**config.mk**
```make
export PLATFORM = ihp-sg13g2
export DESIGN_NAME = vec_mul_seq_ctrl
export DESIGN_NICKNAME = d
export VERILOG_FILES = /design/src/rtl/vec_mul_seq_ctrl.sv
export SDC_FILE = /design/constraint.sdc
export NUM_CORES = 1
export LEC_CHECK = 0
export BUFFER_PORTS_ARGS = -buffer_cell sg13g2_buf_4
export CAP_MARGIN = 20
export CORE_MARGIN = 24
export CORE_UTILIZATION = 50
export DETAILED_ROUTE_END_ITERATION = 16
export GPL_TIMING_DRIVEN = 0
export PLACE_DENSITY = 0.82
export SLEW_MARGIN = 10
export SYNTH_ARGS = -nofsm -noshare
export SYNTH_HDL_FRONTEND = slang
export SYNTH_SLANG_ARGS = --single-unit
```
**constraint.sdc**
```tcl
create_clock -name clk -period 3.36 [get_ports clk]
set_input_delay 0.336 -clock clk [delete_from_list [all_inputs] [get_ports clk]]
set_output_delay 0.336 -clock clk [all_outputs]
set_load 0.1 [all_outputs]
```
**src/rtl/vec_mul_seq_ctrl.sv**
```systemverilog
// ============================================================================
// vec_mul_seq_ctrl : weight fetch / reload / vector stream / result write-back
// sequencer for one vector-matrix job. Optional: VEC_MUL_SEQ_CYCLE_COUNT_EN.
// Rev 1.0
// ============================================================================
`default_nettype none

module vec_mul_seq_ctrl #(
  parameter int MATRIX_SIZE  = 16,
  parameter int UB_AW        = 10,
  parameter int RES_AW       = 10,
  parameter int W_AW         = 2,
  parameter int CNT_W        = 10,
  parameter int PIPE_LATENCY = 18
) (
  input  logic              clk,
  input  logic              rstn,
  input  logic              start,
  input  logic              abort,
  input  logic [CNT_W-1:0]  num_vec,
  input  logic [UB_AW-1:0]  ub_base,
  input  logic [RES_AW-1:0] res_base,
  input  logic [W_AW-1:0]   w_sel,
  output logic              busy,
  output logic              done,
  output logic              w_rd_en,
  output logic [W_AW-1:0]   w_addr,
  output logic              weight_reload,
  output logic              ub_rd_en,
  output logic [UB_AW-1:0]  ub_addr,
  output logic              res_we,
  output logic [RES_AW-1:0] res_addr
`ifdef VEC_MUL_SEQ_CYCLE_COUNT_EN
  ,
  output logic [15:0]       cycle_count
`endif
);

  typedef enum logic [2:0] {
    S_IDLE   = 3'd0,
    S_WFETCH = 3'd1,
    S_WLOAD  = 3'd2,
    S_STREAM = 3'd3,
    S_DRAIN  = 3'd4,
    S_DONE   = 3'd5
  } state_t;

  state_t                  r_state;
  logic [CNT_W-1:0]        r_vec_left;
  logic [PIPE_LATENCY-1:0] r_valid_sr;
  logic [PIPE_LATENCY-1:0] w_sr_next;
  logic                    w_sr_pending;
  logic [RES_AW-1:0]       r_res_ptr;

  if (PIPE_LATENCY < 1 || PIPE_LATENCY > 63 || MATRIX_SIZE < 1) begin : g_bad_param
    $error("vec_mul_seq_ctrl: PIPE_LATENCY must be 1..63");
  end

  // Bit i of the valid shift register is a read issued i+1 cycles ago, so the
  // MSB lines up exactly PIPE_LATENCY cycles after the ub_rd_en cycle.
  if (PIPE_LATENCY > 1) begin : g_sr_deep
    assign w_sr_next    = {r_valid_sr[PIPE_LATENCY-2:0], ub_rd_en};
    assign w_sr_pending = |r_valid_sr[PIPE_LATENCY-2:0];
  end else begin : g_sr_single
    assign w_sr_next    = ub_rd_en;
    assign w_sr_pending = 1'b0;
  end

  assign res_we   = r_valid_sr[PIPE_LATENCY-1];
  assign res_addr = r_res_ptr;

  always_ff @(posedge clk or negedge rstn) begin
    if (!rstn) begin
      r_state       <= S_IDLE;
      busy          <= 1'b0;
      done          <= 1'b0;
      w_rd_en       <= 1'b0;
      w_addr        <= '0;
      weight_reload <= 1'b0;
      ub_rd_en      <= 1'b0;
      ub_addr       <= '0;
      r_vec_left    <= '0;
      r_valid_sr    <= '0;
      r_res_ptr     <= '0;
    end else begin
      r_valid_sr    <= w_sr_next;
      if (res_we) begin
        r_res_ptr <= r_res_ptr + RES_AW'(1);
      end
      w_rd_en       <= 1'b0;
      weight_reload <= 1'b0;
      done          <= 1'b0;

      if (r_state != S_IDLE && abort) begin
        r_state    <= S_IDLE;
        busy       <= 1'b0;
        ub_rd_en   <= 1'b0;
        r_valid_sr <= '0;
      end else begin
        case (r_state)
          S_IDLE: begin
            if (start) begin
              busy       <= 1'b1;
              w_addr     <= w_sel;
              ub_addr    <= ub_base;
              r_res_ptr  <= res_base;
              r_vec_left <= num_vec - CNT_W'(1);
              if (num_vec == '0) begin
                r_state <= S_DONE;
                done    <= 1'b1;
              end else begin
                r_state <= S_WFETCH;
                w_rd_en <= 1'b1;
              end
            end
          end
          S_WFETCH: begin
            r_state       <= S_WLOAD;
            weight_reload <= 1'b1;
          end
          S_WLOAD: begin
            r_state  <= S_STREAM;
            ub_rd_en <= 1'b1;
          end
          S_STREAM: begin
            if (r_vec_left == '0) begin
              r_state  <= S_DRAIN;
              ub_rd_en <= 1'b0;
            end else begin
              ub_addr    <= ub_addr + UB_AW'(1);
              r_vec_left <= r_vec_left - CNT_W'(1);
            end
          end
          S_DRAIN: begin
            // Only the MSB may still be set here; that write is this cycle.
            if (!w_sr_pending) begin
              r_state <= S_DONE;
              done    <= 1'b1;
            end
          end
          S_DONE: begin
            r_state <= S_IDLE;
            busy    <= 1'b0;
          end
          default: begin
            r_state  <= S_IDLE;
            busy     <= 1'b0;
            ub_rd_en <= 1'b0;
          end
        endcase
      end
    end
  end

`ifdef VEC_MUL_SEQ_CYCLE_COUNT_EN
  always_ff @(posedge clk or negedge rstn) begin
    if (!rstn) begin
      cycle_count <= '0;
    end else if (r_state == S_IDLE && start) begin
      cycle_count <= '0;
    end else if (busy && cycle_count != 16'hFFFF) begin
      cycle_count <= cycle_count + 16'd1;
    end
  end
`endif

endmodule

`default_nettype wire
```
==> run_summary.xml, run 1 <==
<?xml version="1.0" encoding="UTF-8"?>
<metrics>
  <group name="routing">
    <metric name="dr_total_vias" unit="">2742</metric>
    <metric name="wl_per_cell" unit="um">27.7</metric>
    <metric name="detailedRoute.firstPassIterationCount" unit="">4</metric>
    <metric name="drc_errors" unit="">0</metric>
    <metric name="routed_wl" unit="um">11800</metric>
    <metric name="route.antenna.remaining_nets" unit="">0</metric>
    <metric name="routed-wl-metal3" unit="um">5090</metric>
    <metric name="metal4RoutedLength" unit="um">403</metric>
    <metric name="detail_route.wirelength.metal2" unit="um">6330</metric>
    <metric name="detail_route.iter0.violations" unit="">239</metric>
    <metric name="post_drt_via_cell_ratio" unit="">6.42</metric>
  </group>
  <group name="clocking">
    <metric name="clk_pin_slew" unit="ps">30</metric>
    <metric name="clock-sinks" unit="">58</metric>
    <metric name="cts_tree" unit="">built</metric>
    <metric name="ctsHtreeMaxLevel" unit="">4</metric>
    <metric name="post_cts_repair_setup_buffers" unit="">0</metric>
    <metric name="worst_skew_pair.late_latency" unit="ps">340</metric>
    <metric name="cts_buffers" unit="">17</metric>
    <metric name="cts.hold.buffers_added" unit="">0</metric>
    <metric name="post_cts_resized" unit="">0</metric>
    <metric name="clockBufferDepth" unit="">2</metric>
    <metric name="root_buffer" unit="">sg13g2_buf_4</metric>
  </group>
  <group name="global_route">
    <metric name="overall_global_routing_resource_usage" unit="%">7.34</metric>
    <metric name="number_of_antenna_violations_at_the_first_check_in_global_routing" unit="">0</metric>
    <metric name="first_global_vias" unit="">2730</metric>
    <metric name="grt_start_max_net_pins" unit="">17</metric>
    <metric name="globalRouteOverflowTotal" unit="">0</metric>
    <metric name="grt_pass1_wl" unit="um">18900</metric>
  </group>
  <group name="synthesis">
    <metric name="synthXorXnorAreaFrac" unit="%">4.36</metric>
    <metric name="yosys.cell_types.count" unit="">30</metric>
    <metric name="synth_cells" unit="">316</metric>
    <metric name="synth_seq_cells" unit="">58</metric>
    <metric name="combinational_family_with_the_most_area_after_synthesis" unit="">simple AND/OR/NAND/NOR gates</metric>
    <metric name="postSynth.topFlopCell" unit="">sg13g2_dfrbpq_1</metric>
    <metric name="ys_top_cells_by_area" unit="">sg13g2_dfrbpq_1, sg13g2_o21ai_1, sg13g2_nand2_1, sg13g2_and2_1, sg13g2_xor2_1</metric>
    <metric name="post_synthesis_share_of_cell_area_spent_on_and_or_nand_and_nor_gates" unit="%">22.7</metric>
    <metric name="yosysTopAreaCell" unit="">sg13g2_dfrbpq_1</metric>
    <metric name="muxShareOfSynthArea" unit="%">1.02</metric>
    <metric name="synthMostInstantiatedCell" unit="">sg13g2_dfrbpq_1</metric>
    <metric name="synth-seq-area-share" unit="%">53.3</metric>
    <metric name="avgSynthCellArea" unit="um^2">16.9</metric>
    <metric name="syn-cell-area" unit="um^2">5330</metric>
    <metric name="synth_warnings" unit="">1</metric>
    <metric name="netlist_top_cells_count" unit="">sg13g2_dfrbpq_1, sg13g2_o21ai_1, sg13g2_nand2_1</metric>
    <metric name="mappedNetlistNets" unit="">352</metric>
    <metric name="yosys.area.top_type_share" unit="%">53.3</metric>
    <metric name="complex_gate_fraction_of_the_synthesized_area" unit="%">14.4</metric>
  </group>
  <group name="sta">
    <metric name="hold_violations_final" unit="">0</metric>
    <metric name="post-route-period-util" unit="%">49.5</metric>
    <metric name="final-setup-viol-count" unit="">0</metric>
    <metric name="post-route-min-period" unit="ps">1660</metric>
    <metric name="number_of_max_fanout_violations_in_the_final_report" unit="">1</metric>
    <metric name="achievable-frequency" unit="MHz">601</metric>
    <metric name="tightestPinTransition" unit="ps">244</metric>
    <metric name="grt_setup_unrepaired" unit="">no</metric>
    <metric name="maxSlewViolCount" unit="">0</metric>
    <metric name="summed_negative_setup_slack_over_all_endpoints" unit="ps">0</metric>
    <metric name="max-slew-margin-rel" unit="%">90.3</metric>
    <metric name="fin_worst_skew" unit="ps">7.90</metric>
  </group>
  <group name="pwr">
    <metric name="internal_power" unit="mW">1.97</metric>
    <metric name="share_comb_of_total_power" unit="%">37.3</metric>
    <metric name="p_sw" unit="mW">1.16</metric>
    <metric name="p_per_area" unit="nW/um^2">457</metric>
    <metric name="leakage" unit="nW">250</metric>
    <metric name="clock_power_share" unit="%">17.9</metric>
    <metric name="seq_power_share" unit="%">44.8</metric>
    <metric name="peakVddDrop" unit="mV">4.07</metric>
    <metric name="power_switching_share" unit="%">36.9</metric>
  </group>
  <group name="floorplanning">
    <metric name="die_area" unit="um^2">22900</metric>
    <metric name="floorplan.die.width" unit="um">151</metric>
    <metric name="io_pins" unit="">64</metric>
    <metric name="core_region_area" unit="um^2">10100</metric>
    <metric name="effective_utilization_at_floorplan" unit="%">52.5</metric>
    <metric name="well_tap_count" unit="">0</metric>
    <metric name="floorplan.die.height" unit="um">151</metric>
    <metric name="row_count" unit="">26</metric>
  </group>
  <group name="min_path">
    <metric name="whs_path_depth" unit="">3</metric>
    <metric name="holdCritStartpoint" unit="">res_base[9]</metric>
    <metric name="hold_path_class" unit="">input pin to register</metric>
    <metric name="min_to" unit="">res_addr[9]</metric>
  </group>
  <group name="placed_design">
    <metric name="dpl_cell_area" unit="um^2">6420</metric>
    <metric name="finalWeightedCongestion" unit="">0.514</metric>
    <metric name="detailed_place_hpwl" unit="um">9220</metric>
    <metric name="port-buffer-count" unit="">62</metric>
  </group>
  <group name="cells_and_area">
    <metric name="antenna-diode-count" unit="">0</metric>
    <metric name="layout-drive-gt1-share" unit="%">21.1</metric>
    <metric name="postLayoutCellArea" unit="um^2">6840</metric>
    <metric name="num-nets-final" unit="">459</metric>
    <metric name="flow.area_growth_from_synthesis" unit="%">28.4</metric>
  </group>
  <group name="worst_setup_path">
    <metric name="r2r-end" unit="">r_vec_left[6]</metric>
    <metric name="worst_ep_arrival_time" unit="ps">1860</metric>
    <metric name="worstReg2RegStart" unit="">r_state[1]</metric>
    <metric name="worstSetupStartpointType" unit="">register</metric>
    <metric name="worst_setup_path_end_kind" unit="">register</metric>
    <metric name="timing.setup.critical_path_class" unit="">register to register</metric>
    <metric name="timing.reg2reg.setup_slack" unit="ps">1700</metric>
    <metric name="path_max_fanout" unit="">8</metric>
    <metric name="required" unit="ps">3560</metric>
    <metric name="reg2reg_depth" unit="">10</metric>
  </group>
  <group name="run_status">
    <metric name="result_of_the_run" unit="">finished with violations</metric>
    <metric name="violations" unit="">fanout limit</metric>
  </group>
  <group name="run">
    <metric name="cap_violations" unit="">0</metric>
  </group>
</metrics>
[layout by cell type (no fill, tap or decap), types with 5 or more instances in the layout]
master	netlist	final
sg13g2_a22oi_1	10	10
sg13g2_nand2_1	30	30
sg13g2_nand3_1	15	15
sg13g2_o21ai_1	50	50
sg13g2_buf_4	3	66
sg13g2_nor3_1	11	11
sg13g2_xor2_1	12	12
sg13g2_a21oi_1	17	17
sg13g2_inv_1	10	16
sg13g2_nor2_1	14	14
sg13g2_and2_1	20	20
sg13g2_dfrbpq_1	58	58
sg13g2_buf_8	0	16
sg13g2_buf_1	12	38
sg13g2_or4_1	5	5
[per-layer routing]
| layer | track usage, % | share of wire, % |
|---|---|---|
| Metal3 | 10.8 | 43 |
| Metal4 | 0.0970 | 3.4 |
| Metal2 | 19.4 | 53 |
| Metal5 | 0 | 0.21 |
[critical path, stage by stage, from the launching register on]
cell and delay [ps]:
sg13g2_dfrbpq_1 170, sg13g2_buf_4 80, sg13g2_buf_1 140, sg13g2_nand3b_1 70, sg13g2_buf_1 200, sg13g2_nor4_2 100
sg13g2_nor3_2 180, sg13g2_buf_4 160, sg13g2_buf_1 180, sg13g2_o21ai_1 120, sg13g2_a22oi_1 120
[flip-flops by register name (all words and copies together) (netlist names)]
name / count
w_rd_en: 1
r_vec_left: 10
r_state: 3
ub_addr: 10
r_valid_sr: 18
ub_rd_en: 1
weight_reload: 1
done: 1
res_addr: 10
w_addr: 2
busy: 1
[cells by family (layout without fill, tap and decap cells)]
| family | after synthesis | after routing |
|---|---|---|
| simple gates | 129 | 129 |
| xor+xnor | 16 | 16 |
| mux | 3 | 3 |
| buf+inv | 29 | 140 |
| compound gates | 81 | 81 |
| flops | 58 | 58 |
[metrics by stage]
step / cells / hold WS (ps) / total power [mW] / utilization [%] / setup slack (ps)
floorplan: 316 / 252 / 2.19 / - / 2020
global placement: 378 / 257 / 2.50 / 61.4 / 1910
detailed placement: 404 / 263 / 2.57 / 63.3 / 1690
CTS: 427 / 150 / 3.14 / 67.4 / 1740
global route: 427 / 137 / 3.27 / 67.4 / 1570
finish: 427 / 157 / 3.13 / 67.4 / 1700
[power by group through the flow]
stage / Sequential [mW] / Clock, mW / Combinational, mW
2_1_floorplan: 1.85 / 0 / 0.343
3_3_place_gp: 1.40 / 0 / 1.10
3_5_place_dp: 1.41 / 0 / 1.16
4_1_cts: 1.40 / 0.569 / 1.17
5_1_grt: 1.43 / 0.603 / 1.24
6_report: 1.40 / 0.560 / 1.17
[worst max path at each step]
stage	startpoint	slack [ps]	to	cells after the start
2_1_floorplan	r_valid_sr[17]	2020	res_addr[9]	5
3_3_place_gp	num_vec[0]	1910	done	7
3_5_place_dp	abort	1690	r_vec_left[6]	9
4_1_cts	r_state[1]	1740	r_vec_left[1]	10
5_1_grt	r_state[1]	1570	r_vec_left[5]	10
6_report	r_state[1]	1700	r_vec_left[6]	10
[area by class of cell]
cell class / count / area (um^2)
timing repair buffer: 88 / 1090
buffer: 19 / 167
clock buffer: 17 / 392
clock inverter: 6 / 32.7
multi-input combinational: 229 / 2260
fill: 515 / 3300
inverter: 10 / 54.4
sequential: 58 / 2840
No activity file was read; power rests on OpenSTA's default activity.
==> inputs of run 2 (changes only) <==
==> constraint.sdc (replaced) <==
create_clock -name clk -period 1.63 [get_ports clk]
set_input_delay 0.163 -clock clk [delete_from_list [all_inputs] [get_ports clk]]
set_output_delay 0.163 -clock clk [all_outputs]
set_load 0.1 [all_outputs]
==> run_summary.xml, run 2 (synthesis gave the netlist of run 1 again) <==
<?xml version="1.0" encoding="UTF-8"?>
<metrics>
  <group name="global_route">
    <metric name="overall_global_routing_resource_usage" unit="%">7.44</metric>
    <metric name="grt_pass1_wl" unit="um">19200</metric>
    <metric name="number_of_antenna_violations_at_the_first_check_in_global_routing" unit="">0</metric>
    <metric name="globalRouteOverflowTotal" unit="">0</metric>
    <metric name="first_global_vias" unit="">2772</metric>
    <metric name="grt_start_max_net_pins" unit="">17</metric>
  </group>
  <group name="floorplanning">
    <metric name="floorplan.die.height" unit="um">151</metric>
    <metric name="floorplan.die.width" unit="um">151</metric>
    <metric name="die_area" unit="um^2">22900</metric>
    <metric name="core_region_area" unit="um^2">10100</metric>
    <metric name="io_pins" unit="">64</metric>
    <metric name="effective_utilization_at_floorplan" unit="%">52.5</metric>
    <metric name="row_count" unit="">26</metric>
    <metric name="well_tap_count" unit="">0</metric>
  </group>
  <group name="cells_and_area">
    <metric name="layout.cells.most_common" unit="">sg13g2_buf_4</metric>
    <metric name="final_util" unit="%">69.2</metric>
    <metric name="num-nets-final" unit="">471</metric>
    <metric name="mostFrequentLayoutCells" unit="">sg13g2_buf_4, sg13g2_dfrbpq_1, sg13g2_o21ai_1, sg13g2_buf_1, sg13g2_nand2_1</metric>
    <metric name="non_filler_cells_final" unit="">439</metric>
    <metric name="largest_register_ffs" unit="">18</metric>
    <metric name="flow.area_growth_from_synthesis" unit="%">31.8</metric>
    <metric name="largest_register" unit="">r_valid_sr</metric>
    <metric name="antenna-diode-count" unit="">0</metric>
    <metric name="layout-drive-gt1-share" unit="%">21.4</metric>
  </group>
  <group name="worst_setup_path">
    <metric name="crit_slowest_cell" unit="">sg13g2_dfrbpq_1</metric>
    <metric name="required" unit="ps">1820</metric>
    <metric name="worst_ep_arrival_time" unit="ps">1750</metric>
    <metric name="worstSetupStartpointType" unit="">register</metric>
    <metric name="crit_top_cell" unit="">sg13g2_buf_1</metric>
    <metric name="path_delay_family" unit="">buffers and inverters</metric>
    <metric name="path_cells" unit="">buf_4, buf_1, nand3b_1, buf_4, nor4_2, nor3_2, buf_1, buf_2, buf_1, a22oi_1</metric>
    <metric name="worstPathBufferInverterCount" unit="">6</metric>
    <metric name="timing.setup.critical_path_class" unit="">register to register</metric>
    <metric name="worst_setup_path_end_kind" unit="">register</metric>
    <metric name="path_max_fanout" unit="">8</metric>
    <metric name="max_stage_delay" unit="ps">180</metric>
  </group>
  <group name="sta">
    <metric name="achievable-frequency" unit="MHz">640</metric>
    <metric name="max-slew-margin-rel" unit="%">90.1</metric>
    <metric name="fin_worst_skew" unit="ps">5.12</metric>
    <metric name="holdWs" unit="ps">31.7</metric>
    <metric name="maxSlewViolCount" unit="">0</metric>
    <metric name="post-route-period-util" unit="%">95.9</metric>
    <metric name="number_of_max_fanout_violations_in_the_final_report" unit="">1</metric>
    <metric name="post-route-min-period" unit="ps">1560</metric>
    <metric name="hold_violations_final" unit="">0</metric>
    <metric name="tightestPinTransition" unit="ps">248</metric>
    <metric name="final-setup-viol-count" unit="">0</metric>
  </group>
  <group name="routing">
    <metric name="routed_wl" unit="um">12000</metric>
    <metric name="route.antenna.remaining_nets" unit="">0</metric>
    <metric name="drc_errors" unit="">0</metric>
    <metric name="dr_total_vias" unit="">2770</metric>
    <metric name="detailedRoute.firstPassIterationCount" unit="">4</metric>
    <metric name="wl_per_cell" unit="um">27.4</metric>
    <metric name="post_drt_via_cell_ratio" unit="">6.31</metric>
    <metric name="detail_route.iter0.violations" unit="">272</metric>
  </group>
  <group name="placed_design">
    <metric name="detailed_place_hpwl" unit="um">9220</metric>
    <metric name="port-buffer-count" unit="">62</metric>
    <metric name="dpl.cell_count" unit="">404</metric>
    <metric name="finalWeightedCongestion" unit="">0.514</metric>
  </group>
  <group name="run_status">
    <metric name="violations" unit="">fanout limit</metric>
    <metric name="result_of_the_run" unit="">finished with violations</metric>
  </group>
  <group name="clocking">
    <metric name="root_buffer" unit="">sg13g2_buf_4</metric>
    <metric name="ctsHtreeMaxLevel" unit="">4</metric>
    <metric name="clockBufferDepth" unit="">2</metric>
    <metric name="cts_tree" unit="">built</metric>
    <metric name="clock-sinks" unit="">58</metric>
    <metric name="clk_pin_slew" unit="ps">30</metric>
    <metric name="cts_buffers" unit="">17</metric>
    <metric name="worst_skew_pair.late_latency" unit="ps">330</metric>
  </group>
  <group name="pwr">
    <metric name="leakage" unit="nW">245</metric>
    <metric name="peakVddDrop" unit="mV">8.40</metric>
    <metric name="p_per_area" unit="nW/um^2">922</metric>
  </group>
  <group name="min_path">
    <metric name="hold_path_class" unit="">input pin to register</metric>
  </group>
  <group name="run">
    <metric name="cap_violations" unit="">0</metric>
  </group>
</metrics>
[run 2: per-stage QoR]
stage / worst slack [ps] / total power, mW / area [um^2] / TNS, ps
floorplan: 289 / 4.51 / 5330 / 0
global placement: 351 / 5.15 / 6230 / 0
detailed placement: 22.4 / 5.29 / 6420 / 0
CTS: 10.3 / 6.48 / 6990 / 0
global route: -8.06 / 6.77 / 7020 / -12.1
finish: 66.9 / 6.48 / 7020 / 0
[run 2: final timing paths]
kind / endpoint / cells past startpoint / start / slack (ps)
worst max register to register: r_vec_left[6] / 10 / r_state[1] / 70
max in group asynchronous: r_valid_sr[9] / 4 / rstn / 920
min in group asynchronous: r_valid_sr[6] / 2 / rstn / 160
worst max-delay path: r_vec_left[6] / 10 / r_state[1] / 70
worst min-delay path: w_addr[1] / 2 / w_sel[1] / 30
worst min register to register: r_valid_sr[2] / 1 / r_valid_sr[1] / 270
[run 2: cell type report]
class	instances	area, um^2
multi-input combinational	229	2260
clock inverter	6	32.7
timing repair buffer	101	1280
sequential	58	2840
buffer	18	160
clock buffer	17	392
inverter	10	54.4
fill	496	3120
[run 2: timing repair]
action                                  4_1_cts  5_1_grt
endpoints found under the setup margin        0       15
hold buffers                                  9        0
setup buffers                                 0        4
resized for setup                             0        3
endpoints found under the hold margin         9        0
[run 2: metal layers]
metal	up-vias	GRT usage (%)	wire, um
Metal1	1398	-	-
Metal2	1266	19.6	6220
Metal3	103	10.9	5190
Metal4	3	0.272	603
Metal5	-	0	27
[run 2: worst register-to-register path, delay by kind of cell, from the launching register on]
| family | cells | stage delay (ps) |
|---|---|---|
| flip-flops | 1 | 180 |
| AND/OR/NAND/NOR | 3 | 410 |
| buffers and inverters | 6 | 710 |
| AO/OA/AOI/OAI | 1 | 130 |
[run 2: power breakdown]
group          switching, mW  internal [mW]  total, mW
clock                  0.402          0.749       1.15
sequential             0.304           2.59       2.89
combinational           1.68          0.755       2.44
total                   2.39           4.09       6.48
==> inputs of run 3 (changes only) <==
--- a/config.mk
+++ b/config.mk
@@ -12,6 +12,7 @@
 export DETAILED_ROUTE_END_ITERATION = 16
 export GPL_TIMING_DRIVEN = 0
 export PLACE_DENSITY = 0.82
+export REMOVE_ABC_BUFFERS = 1
 export SLEW_MARGIN = 10
 export SYNTH_ARGS = -nofsm -noshare
 export SYNTH_HDL_FRONTEND = slang
==> run_summary.xml, run 3 (synthesis gave the netlist of run 1 again) <==
<?xml version="1.0" encoding="UTF-8"?>
<metrics>
  <group name="run_status">
    <metric name="result_of_the_run" unit="">finished with violations</metric>
    <metric name="violations" unit="">fanout limit</metric>
  </group>
  <group name="cells_and_area">
    <metric name="antenna-diode-count" unit="">0</metric>
    <metric name="layout.area.seq" unit="um^2">2840</metric>
    <metric name="mostFrequentLayoutCells" unit="">sg13g2_buf_4, sg13g2_dfrbpq_1, sg13g2_o21ai_1, sg13g2_buf_1, sg13g2_nand2_1</metric>
    <metric name="largest_register_ffs" unit="">18</metric>
    <metric name="num-nets-final" unit="">463</metric>
    <metric name="flow.area_growth_from_synthesis" unit="%">30.3</metric>
    <metric name="largest_register" unit="">r_valid_sr</metric>
    <metric name="layout.cells.most_common" unit="">sg13g2_buf_4</metric>
    <metric name="non_filler_cells_final" unit="">431</metric>
    <metric name="fill_cells" unit="">478</metric>
    <metric name="footprint_of_the_multi_input_gates" unit="um^2">2260</metric>
    <metric name="layout-drive-gt1-share" unit="%">20.4</metric>
  </group>
  <group name="routing">
    <metric name="wl_per_cell" unit="um">25.4</metric>
    <metric name="routed_wl" unit="um">11000</metric>
    <metric name="routed-wl-metal3" unit="um">4580</metric>
    <metric name="drc_errors" unit="">0</metric>
    <metric name="detail_route.iter0.violations" unit="">162</metric>
    <metric name="route.antenna.remaining_nets" unit="">0</metric>
    <metric name="detail_route.wirelength.metal2" unit="um">6160</metric>
    <metric name="post_drt_via_cell_ratio" unit="">6.06</metric>
    <metric name="metal4RoutedLength" unit="um">221</metric>
    <metric name="dr_total_vias" unit="">2612</metric>
    <metric name="detailedRoute.firstPassIterationCount" unit="">4</metric>
  </group>
  <group name="clocking">
    <metric name="clock-sinks" unit="">58</metric>
    <metric name="clk_pin_slew" unit="ps">30</metric>
    <metric name="cts_buffers" unit="">17</metric>
    <metric name="ctsHtreeMaxLevel" unit="">4</metric>
    <metric name="root_buffer" unit="">sg13g2_buf_4</metric>
    <metric name="clockBufferDepth" unit="">2</metric>
    <metric name="worst_skew_pair.late_latency" unit="ps">330</metric>
    <metric name="cts_tree" unit="">built</metric>
  </group>
  <group name="worst_setup_path">
    <metric name="path_cells" unit="">buf_1, buf_4, nand3b_1, buf_2, nor4_2, nor3_2, buf_2, buf_2, o21ai_1, a22oi_1</metric>
    <metric name="timing.setup.critical_path_class" unit="">register to register</metric>
    <metric name="crit_top_cell" unit="">sg13g2_buf_2</metric>
    <metric name="r2r-end" unit="">r_vec_left[7]</metric>
    <metric name="setup.worst_path.start" unit="">r_state[2]</metric>
    <metric name="worst_ep_arrival_time" unit="ps">1740</metric>
    <metric name="crit_slowest_cell" unit="">sg13g2_dfrbpq_1</metric>
    <metric name="worst_setup_path_end_kind" unit="">register</metric>
    <metric name="reg2reg_depth" unit="">10</metric>
    <metric name="required" unit="ps">1830</metric>
    <metric name="worstReg2RegStart" unit="">r_state[2]</metric>
    <metric name="max_stage_delay" unit="ps">180</metric>
    <metric name="path_max_fanout" unit="">8</metric>
    <metric name="worstSetupStartpointType" unit="">register</metric>
    <metric name="timing.reg2reg.setup_slack" unit="ps">90</metric>
  </group>
  <group name="pwr">
    <metric name="seq_power_share" unit="%">45.1</metric>
    <metric name="p_per_area" unit="nW/um^2">917</metric>
    <metric name="peakVddDrop" unit="mV">12.2</metric>
    <metric name="share_comb_of_total_power" unit="%">36.8</metric>
    <metric name="leakage" unit="nW">254</metric>
    <metric name="internal_power" unit="mW">4.05</metric>
    <metric name="p_sw" unit="mW">2.32</metric>
    <metric name="power_switching_share" unit="%">36.4</metric>
    <metric name="clock_power_share" unit="%">18.1</metric>
  </group>
  <group name="min_path">
    <metric name="min_to" unit="">res_addr[3]</metric>
    <metric name="whs_path_depth" unit="">3</metric>
    <metric name="holdCritStartpoint" unit="">res_base[3]</metric>
    <metric name="hold_path_class" unit="">input pin to register</metric>
  </group>
  <group name="sta">
    <metric name="post-route-period-util" unit="%">94.5</metric>
    <metric name="max-slew-margin-rel" unit="%">90.5</metric>
    <metric name="achievable-frequency" unit="MHz">649</metric>
    <metric name="tightestPinTransition" unit="ps">238</metric>
    <metric name="maxSlewViolCount" unit="">0</metric>
    <metric name="post-route-min-period" unit="ps">1540</metric>
    <metric name="fin_worst_skew" unit="ps">3.90</metric>
    <metric name="holdWs" unit="ps">15.4</metric>
    <metric name="final-setup-viol-count" unit="">0</metric>
    <metric name="hold_violations_final" unit="">0</metric>
    <metric name="number_of_max_fanout_violations_in_the_final_report" unit="">1</metric>
  </group>
  <group name="global_route">
    <metric name="number_of_antenna_violations_at_the_first_check_in_global_routing" unit="">0</metric>
    <metric name="grt_pass1_wl" unit="um">17400</metric>
    <metric name="grt_start_max_net_pins" unit="">17</metric>
    <metric name="overall_global_routing_resource_usage" unit="%">6.69</metric>
    <metric name="first_global_vias" unit="">2689</metric>
    <metric name="globalRouteOverflowTotal" unit="">0</metric>
  </group>
  <group name="floorplanning">
    <metric name="floorplan.die.width" unit="um">151</metric>
    <metric name="floorplan.die.height" unit="um">151</metric>
    <metric name="die_area" unit="um^2">22900</metric>
    <metric name="io_pins" unit="">64</metric>
    <metric name="effective_utilization_at_floorplan" unit="%">52.5</metric>
    <metric name="row_count" unit="">26</metric>
    <metric name="core_region_area" unit="um^2">10100</metric>
    <metric name="well_tap_count" unit="">0</metric>
  </group>
  <group name="placed_design">
    <metric name="port-buffer-count" unit="">63</metric>
    <metric name="dpl.cell_count" unit="">397</metric>
    <metric name="detailed_place_hpwl" unit="um">8490</metric>
    <metric name="finalWeightedCongestion" unit="">0.531</metric>
  </group>
  <group name="run">
    <metric name="cap_violations" unit="">0</metric>
  </group>
</metrics>
-- run 3: changes by cell type in the layout (fill, tap and decap cells not counted), sizes merged --
cell,before,now
buf,127,119
-- run 3: how the worst max path moves through the flow --
stage | to | slack [ps]
after floorplan | r_vec_left[6] | -60
after global placement | r_vec_left[6] | -530
after detailed placement | ub_addr[5] | -130
after CTS | ub_addr[5] | 10
after global routing | ub_addr[4] | -20
final | r_vec_left[7] | 90
-- run 3: power groups by stage --
stage | clock, mW | combinational [mW] | sequential [mW]
2_1_floorplan | 0 | 0.640 | 3.81
3_3_place_gp | 0 | 2.19 | 2.88
3_5_place_dp | 0 | 2.32 | 2.89
4_1_cts | 1.17 | 2.35 | 2.87
5_1_grt | 1.24 | 2.49 | 2.93
6_report | 1.15 | 2.34 | 2.87
-- run 3: worst max-delay path: cells and delay by family, from the launching register on --
kind / cells / cell delay [ps]
DFF: 1 / 180
and+or+nand+nor: 3 / 350
AOI/OAI and AO/OA: 2 / 150
buffers and inverters: 5 / 740
-- run 3: per-stage QoR --
step	instance area, um^2	setup WS, ps	TNS [ps]	utilization, %	total power, mW
final	6940	90.0	0	68.4	6.37
after global placement	6070	-535	-9210	59.9	5.07
after detailed placement	6340	-126	-592	62.5	5.22
after floorplan	5160	-58.6	-196	-	4.45
after CTS	6920	13.5	0	68.2	6.39
after global routing	6940	-15.7	-57.4	68.4	6.65
-- run 3: area by class of cell --
| type | instances | area share, % |
|---|---|---|
| clock buffers | 17 | 5.65 |
| flip-flops and latches | 58 | 40.9 |
| multi-input cells | 229 | 32.6 |
| clock inverters | 6 | 0.470 |
| inverters | 10 | 0.784 |
| repair buffers | 111 | 19.6 |
-- run 3: repair_timing --
item                                    CTS  global route
endpoints found under the setup margin    8            12
endpoints found under the hold margin     9             0
pin swaps                                 0             2
resized for setup                         4             1
setup buffers                             0             3
hold buffers                              9             0
-- run 3: metal layers --
metal | GRT usage (%) | part of all wire, % | vias up
Metal5 | 0 | 0.046 | -
Metal4 | 0.0970 | 2.0 | 2
Metal3 | 10.0 | 42 | 50
Metal2 | 17.5 | 56 | 1186
Metal1 | - | - | 1374
